==> src/rtl/sel_demux4_stream.sv <==
// One-input, four-lane stream demultiplexer. Each word is steered by sel_code into
// a single-entry lane slot. Each lane counts delivered words and saturates, and a flush FSM drains all lanes.
module sel_demux4_stream #(
    parameter int DATA_W = 8,
    parameter int CNT_W  = 8
) (
    input  logic                  clk,
    input  logic                  rst,
    input  logic                  in_valid,
    output logic                  in_ready,
    input  logic [DATA_W-1:0]     in_data,
    input  logic [1:0]            sel_code,
    output logic [3:0]            out_valid,
    input  logic [3:0]            out_ready,
    output logic [4*DATA_W-1:0]   out_data,
    output logic [4*CNT_W-1:0]    out_count,
    input  logic                  flush,
    output logic                  flush_done
);

    typedef enum logic [1:0] {
        RUN   = 2'd0,
        FLUSH = 2'd1,
        DONE  = 2'd2
    } state_t;

    state_t             state_reg;
    logic               flush_done_reg;
    logic [3:0]         valid_reg;
    logic [DATA_W-1:0]  data_reg [4];
    logic [CNT_W-1:0]   cnt_reg  [4];
    logic [3:0]         load;
    logic [3:0]         deliver;
    logic               accept;

    // A lane can take a new word if it is empty or is being emptied this same cycle.
    // The rst term keeps in_ready low for the whole time reset is asserted.
    assign in_ready = !rst && (state_reg == RUN) &&
                      (!valid_reg[sel_code] || out_ready[sel_code]);
    assign accept   = in_valid && in_ready;

    genvar gi;
    generate
        for (gi = 0; gi < 4; gi++) begin : g_lane
            assign load[gi]    = accept && (sel_code == 2'(gi));
            assign deliver[gi] = valid_reg[gi] && out_ready[gi];

            always_ff @(posedge clk or posedge rst) begin
                if (rst) begin
                    valid_reg[gi] <= 1'b0;
                    data_reg[gi]  <= '0;
                    cnt_reg[gi]   <= '0;
                end else begin
                    // A load overrides the clear, so the lane keeps one word per cycle under full throughput.
                    if (load[gi]) begin
                        data_reg[gi]  <= in_data;
                        valid_reg[gi] <= 1'b1;
                    end else if (deliver[gi]) begin
                        valid_reg[gi] <= 1'b0;
                    end
                    if (deliver[gi] && (cnt_reg[gi] != {CNT_W{1'b1}})) begin
                        cnt_reg[gi] <= cnt_reg[gi] + CNT_W'(1);
                    end
                end
            end

            assign out_data[gi*DATA_W +: DATA_W] = data_reg[gi];
            assign out_count[gi*CNT_W +: CNT_W]  = cnt_reg[gi];
        end
    endgenerate

    assign out_valid  = valid_reg;
    assign flush_done = flush_done_reg;

    // The FSM spends at least one cycle in FLUSH. It checks for empty lanes only after the final intake edge.
    always_ff @(posedge clk or posedge rst) begin
        if (rst) begin
            state_reg      <= RUN;
            flush_done_reg <= 1'b0;
        end else begin
            case (state_reg)
                RUN: begin
                    if (flush) begin
                        state_reg <= FLUSH;
                    end
                end
                FLUSH: begin
                    if (valid_reg == 4'b0000) begin
                        state_reg      <= DONE;
                        flush_done_reg <= 1'b1;
                    end
                end
                DONE: begin
                    if (!flush) begin
                        state_reg      <= RUN;
                        flush_done_reg <= 1'b0;
                    end
                end
                default: begin
                    state_reg      <= RUN;
                    flush_done_reg <= 1'b0;
                end
            endcase
        end
    end

endmodule
==> config.mk <==
export PLATFORM = asap7
export DESIGN_NAME = sel_demux4_stream
export DESIGN_NICKNAME = d
export VERILOG_FILES = /design/src/rtl/sel_demux4_stream.sv
export SDC_FILE = /design/constraint.sdc
export NUM_CORES = 1
export LEC_CHECK = 0
export BUFFER_PORTS_ARGS = -buffer_cell BUFx2_ASAP7_75t_R
export CAP_MARGIN = 5
export CORE_MARGIN = 1.2
export CORE_UTILIZATION = 59
export CORNER = TC
export CTS_CLUSTER_DIAMETER = 5
export CTS_CLUSTER_SIZE = 25
export DETAILED_ROUTE_END_ITERATION = 10
export PLACE_DENSITY = 0.86
export SLEW_MARGIN = 20
export SYNTH_ARGS = -nofsm -noshare
export SYNTH_HDL_FRONTEND = slang
export SYNTH_SLANG_ARGS = --single-unit
==> constraint.sdc <==
# times in ps, capacitances in fF
create_clock -name clk -period 660 [get_ports clk]
set_input_delay 66 -clock clk [delete_from_list [all_inputs] [get_ports clk]]
set_output_delay 66 -clock clk [all_outputs]
set_load 5 [all_outputs]
==> results.toml, run 1 <==
[run_status]
outcome = "complete, no violations"

[min_path]
min_path_type = "in -> reg"

[route]
wl_um = 953
antenna_left = 0
drc = 0
avgRoutedWirePerCell_um = 1.678
drt_iter0_markers = 104
dr.pass1.iters = 4
viasPerCell = 6.338
num_vias = 3600

[global_routing]
grt-ovfl-total = 0
grt_pass1_wl_um = 1561
grt_pass1_vias = 3357
grt_max_degree = 50
track_usage_pct = 8.780

[clock_tree]
cts_root_buf = "BUFx2"
cts.sinks = 71
cts_tree = "built"
clock_latency_ps = 64
cts_buffers = 9
cts_setup_buffers = 0
post_cts_resize_count = 0
htreeDepth = 3
cts_hold_buf = 0
clk_pin_slew_ps = 33
cts_buffer_depth = 2

[final_layout]
nets = 515
nFillCells = 427
area_growth_pct = 23.35
ff_latch_area_um2 = 26.91
instances_no_fill = 568
num_antenna_cells = 0
drive_above_1_share_pct = 35.46
multi_input_area_um2 = 18.76

[yosys]
ys_seq_area_share_pct = 53.28
yosys_warnings = 1
synth_area_um2 = 50.52
yosys-top-cells-count = "INVx1, DFFASRHQNx1, OA21x2"
synth_top_area_cell = "DFFASRHQNx1"
syn_area_per_cell_um2 = 0.1486
ys_ff_latch = 71
async_reset_ff_share_pct = 100.0
ys_top_cells_by_area = "DFFASRHQNx1, OA21x2, INVx1"
syn_inst = 340
synth_cell_type_count = 29
ys.flop_type = "DFFASRHQNx1"
synth.most_common_cell = "INVx1"
synth.top_cell.area_share_pct = 53.28

[sta]
hold_viol = 0
drv_slew = 0
slew_headroom_pct = 31.54
setup_viol_count_final = 0
final.min_clock_period_ps = 387.3
tightest_slew_ps = 219.1
fin_crit_sh_pct = 58.69
setup_tns_ps = 0
rsz0062_at_grt = "no"
fin_worst_skew_ps = 6.373
fmax_mhz = 2582

[worst_setup_path]
critPathLaunchType = "register"
cp.arrival_ps = 321
crit_path_end_kind = "output pin"
worst-endpoint-required_ps = 594
critPathMaxFanout = 19
path_class = "reg -> out"

[floorplanning]
fp.dieW_um = 11.65
start_util_pct = 61.76
placementRows = 33
chipHeight_um = 11.65
pin_count = 88
core_area_um2 = 81.79
die_area_um2 = 135.8

[power]
power_frac_seq_pct = 36.8
p_leak_nw = 41.13
clkPwrFrac_pct = 13.0
pwr-share-comb_pct = 50.2
p_per_area_nw_per_um2 = 10310
peakVddDrop_mv = 3.198
sw_frac_of_total_pct = 42.55
power_switching_mw = 0.2734
intPower_mw = 0.3691

[run]
drv_cap = 0

[placement]
placed_cells = 552
hpwl_um = 756.8
gp_congestion = 0.5600
port_buffers = 87
## worst paths after layout
path / start / to / slack (ps) / cells past startpoint
setup / recovery: out_valid[2] / in_ready / 273 / 4
hold / removal: out_ready[0] / out_valid[0] / 14 / 2
setup reg to reg: out_valid[2] / out_data[27] / 378 / 4
hold reg to reg: out_count[11] / out_count[11] / 61 / 1
max in group asynchronous: rst / out_data[14] / 493 / 3
min in group asynchronous: rst / out_data[5] / 41 / 2
## cells in the final DEF (no fill, tap or decap), drive strengths merged
| cell type | instances |
|---|---|
| AO21 | 37 |
| OR5 | 2 |
| XNOR2 | 13 |
| OA211 | 6 |
| AND3 | 6 |
| AND4 | 2 |
| NAND2 | 10 |
| OR3 | 10 |
| TIEHI | 71 |
| OA21 | 39 |
| AOI22 | 4 |
| DFFASRHQN | 71 |
| BUF | 101 |
| OR4 | 11 |
| AND5 | 2 |
| AND2 | 3 |
| OR2 | 4 |
| OAI21 | 4 |
| INV | 82 |
| AOI21 | 8 |
| NOR2 | 16 |
## cells by family after synthesis
| family | share of synthesized area [%] |
|---|---|
| AO/OA/AOI/OAI | 19.60 |
| XOR/XNOR | 4.242 |
| buffers and inverters | 9.495 |
| flip-flops | 53.28 |
| other | 0.08658 |
| AND/OR/NAND/NOR | 13.30 |
## metal layers
metal  GRT usage [%]  routed length, µm
M7                 0                  0
M6                 0                  0
M5             3.885                 57
M4             2.530                120
M3             17.09                452
M2             19.83                322
## critical path: stages (launching register included)
cell and delay, ps:
DFFASRHQNx1 84, OR3x1 37, OA211x2 64, OA21x2 40, BUFx2 28
## through the flow
| step | hold WS [ps] | cell area, µm² | total power [mW] | utilization (%) | worst slack (ps) |
|---|---|---|---|---|---|
| after floorplan | 59.47 | 53.58 | 0.4880 | - | 309.4 |
| after global placement | 62.76 | 60.64 | 0.5610 | 74.14 | 319.8 |
| after detailed placement | 62.68 | 60.64 | 0.5655 | 74.14 | 314.3 |
| after CTS | 11.86 | 62.31 | 0.6454 | 76.19 | 277.3 |
| after global routing | 8.625 | 62.31 | 0.6642 | 76.19 | 265.9 |
| final | 13.55 | 62.31 | 0.6426 | 76.19 | 272.7 |
## cell type report
| type | instances | share of cell area [%] |
|---|---|---|
| Tie cell | 71 | 4.984 |
| Clock inverter | 3 | 0.4212 |
| Sequential cell | 71 | 43.19 |
| Clock buffer | 13 | 2.270 |
| Multi-Input combinational cell | 177 | 30.11 |
| Tap cell | 66 | 3.088 |
| Timing Repair Buffer | 88 | 10.32 |
| Inverter | 79 | 5.615 |
## power groups by stage
stage / Sequential, mW / Combinational (mW) / Clock (mW)
after floorplan: 0.233 / 0.255 / 0
after global placement: 0.241 / 0.320 / 0
after detailed placement: 0.241 / 0.324 / 0
after CTS: 0.237 / 0.325 / 0.0836
after global routing: 0.240 / 0.336 / 0.0880
final: 0.237 / 0.322 / 0.0834
(Power assumes the default switching activity.)
==> run 2, diff against run 1 <==
--- a/config.mk
+++ b/config.mk
@@ -8,12 +8,12 @@
 export BUFFER_PORTS_ARGS = -buffer_cell BUFx2_ASAP7_75t_R
 export CAP_MARGIN = 5
 export CORE_MARGIN = 1.2
-export CORE_UTILIZATION = 59
+export CORE_UTILIZATION = 55
 export CORNER = TC
 export CTS_CLUSTER_DIAMETER = 5
 export CTS_CLUSTER_SIZE = 25
 export DETAILED_ROUTE_END_ITERATION = 10
-export PLACE_DENSITY = 0.86
+export PLACE_DENSITY = 0.82
 export SLEW_MARGIN = 20
 export SYNTH_ARGS = -nofsm -noshare
 export SYNTH_HDL_FRONTEND = slang
==> constraint.sdc (replaced) <==
# times in ps, capacitances in fF
create_clock -name clk -period 405 [get_ports clk]
set_input_delay 40.5 -clock clk [delete_from_list [all_inputs] [get_ports clk]]
set_output_delay 40.5 -clock clk [all_outputs]
set_load 5 [all_outputs]
==> run 2 against run 1 <==
Net effect:
- total power grew 63%
- clock power grew 56%
- final cell count grew 2.5%
- highest routed layer unchanged
- sequential share of layout area shrank 0.59 points
- core utilization shrank 3.8 points
- design area grew 1.4%
- flip-flop and latch count is the same
- largest cell class unchanged
- largest power group unchanged
- register-to-register slack lost 250 ps
- first-iteration DRC count grew 2.9%
- critical path type unchanged
- critical path depth is the same
- hold slack lost 9.4 ps
- non-clock buffer count grew 12
==> results.toml, run 2 (same netlist as run 1, synthesis figures left out) <==
[sta]
fin_worst_skew_ps = 6.374
fin_crit_sh_pct = 87.69
final.min_clock_period_ps = 355.1
drv_slew = 0
slew_headroom_pct = 54.54
rsz0062_at_grt = "no"
setup_tns_ps = 0
hold_viol = 0
tightest_slew_ps = 145.5
setup_viol_count_final = 0
fmax_mhz = 2816

[worst_setup_path]
worst-endpoint-required_ps = 365
critPathMaxFanout = 19
path_class = "reg -> out"
r2r_end = "out_data[7]"
cp.arrival_ps = 315
crit_path_end_kind = "output pin"
critPathLaunchType = "register"
rrSetupSlack_ps = 130
ff2ff_path_depth = 4
reg2reg_from = "out_valid[0]"

[final_layout]
area_growth_pct = 25.05
multi_input_area_um2 = 18.76
nets = 527
final_cell_mix = "BUFx2, INVx1, DFFASRHQNx1, TIEHIx1, OA21x2"
final_common_cell = "BUFx2"
ff_latch_area_um2 = 26.91
nFillCells = 437
num_antenna_cells = 0
drive_above_1_share_pct = 36.96

[clock_tree]
cts_buffers = 9
post_cts_resize_count = 0
cts_tree = "built"
clk_pin_slew_ps = 35
cts_hold_buf = 12
cts.sinks = 71
cts_buffer_depth = 2
cts_setup_buffers = 0
cts_root_buf = "BUFx2"
clock_latency_ps = 63
htreeDepth = 3

[global_routing]
grt-ovfl-total = 0
grt_pass1_vias = 3399
track_usage_pct = 8.754
grt_pass1_wl_um = 1668
grt_max_degree = 68

[route]
antenna_left = 0
num_vias = 3616
drt_iter0_markers = 107
avgRoutedWirePerCell_um = 1.732
drc = 0
dr.pass1.iters = 3
wl_um = 1008
viasPerCell = 6.213

[placement]
port_buffers = 87
hpwl_um = 747.2
gp_congestion = 0.5387

[min_path]
hold_end = "out_valid[1]"
holdPathStages = 3
min_path_type = "in -> reg"
hp-start = "out_ready[1]"

[floorplanning]
start_util_pct = 57.90
pin_count = 88
core_area_um2 = 87.25
placementRows = 34
chipHeight_um = 11.98
die_area_um2 = 143.6
fp.dieW_um = 11.98

[power]
p_per_area_nw_per_um2 = 16540
total_power_mw = 1.045
p_leak_nw = 41.84
peakVddDrop_mv = 6.931

[run_status]
outcome = "complete, no violations"

[run]
drv_cap = 0
[run 2: cell types whose count changed in the layout (fill, tap and decap cells not counted), sizes merged]
cell / before / now
INV: 82 / 83
BUF: 101 / 112
[run 2: metrics by stage]
step	instance area (µm²)	std cells	hold slack [ps]	util, %	setup slack, ps
floorplan	53.58	410	37.27	-	79.91
global placement	60.75	554	48.90	69.64	128.5
detailed placement	60.75	554	49.24	69.64	125.0
CTS	63.18	582	0.6999	72.41	49.86
global route	63.18	582	0.3147	72.41	38.06
finish	63.18	582	4.197	72.41	49.87
[run 2: critical path, cell delays in order, from the launching register on]
cell,delay (ps)
DFFASRHQNx1,81
OR3x1,35
OA211x2,65
OA21x2,39
BUFx2,28
[run 2: routing by layer]
metal / wire length, µm / up-vias / global-route usage, %
M1: - / 1355 / -
M2: 360 / 1959 / 19.42
M3: 473 / 254 / 16.52
M4: 131 / 48 / 3.892
M5: 42 / 0 / 3.370
M6: 0 / 0 / 0
M7: 0 / - / 0
[run 2: worst max path at each step]
stage,start,end,slack [ps],cells after the start
2_1_floorplan,rst,out_data[15],80,5
3_3_place_gp,out_valid[2],in_ready,129,4
3_5_place_dp,out_valid[2],in_ready,125,4
4_1_cts,out_valid[2],in_ready,50,4
5_1_grt,out_valid[2],in_ready,38,4
6_report,out_valid[2],in_ready,50,4
[run 2: power breakdown]
group          switching (mW)  leakage, nW  internal, mW
logic                   0.313         27.4         0.216
registers              0.0619         12.6         0.324
clock network          0.0748         1.80        0.0552
total                   0.450         41.8         0.595
[run 2: cell type report]
| class | count | share of cell area, % |
|---|---|---|
| Inverter | 79 | 5.539 |
| Timing Repair Buffer | 100 | 11.65 |
| Multi-Input combinational cell | 177 | 29.70 |
| Sequential cell | 71 | 42.60 |
| Tie cell | 71 | 4.916 |
| Tap cell | 68 | 3.139 |
| Clock buffer | 12 | 1.962 |
| Clock inverter | 4 | 0.4847 |
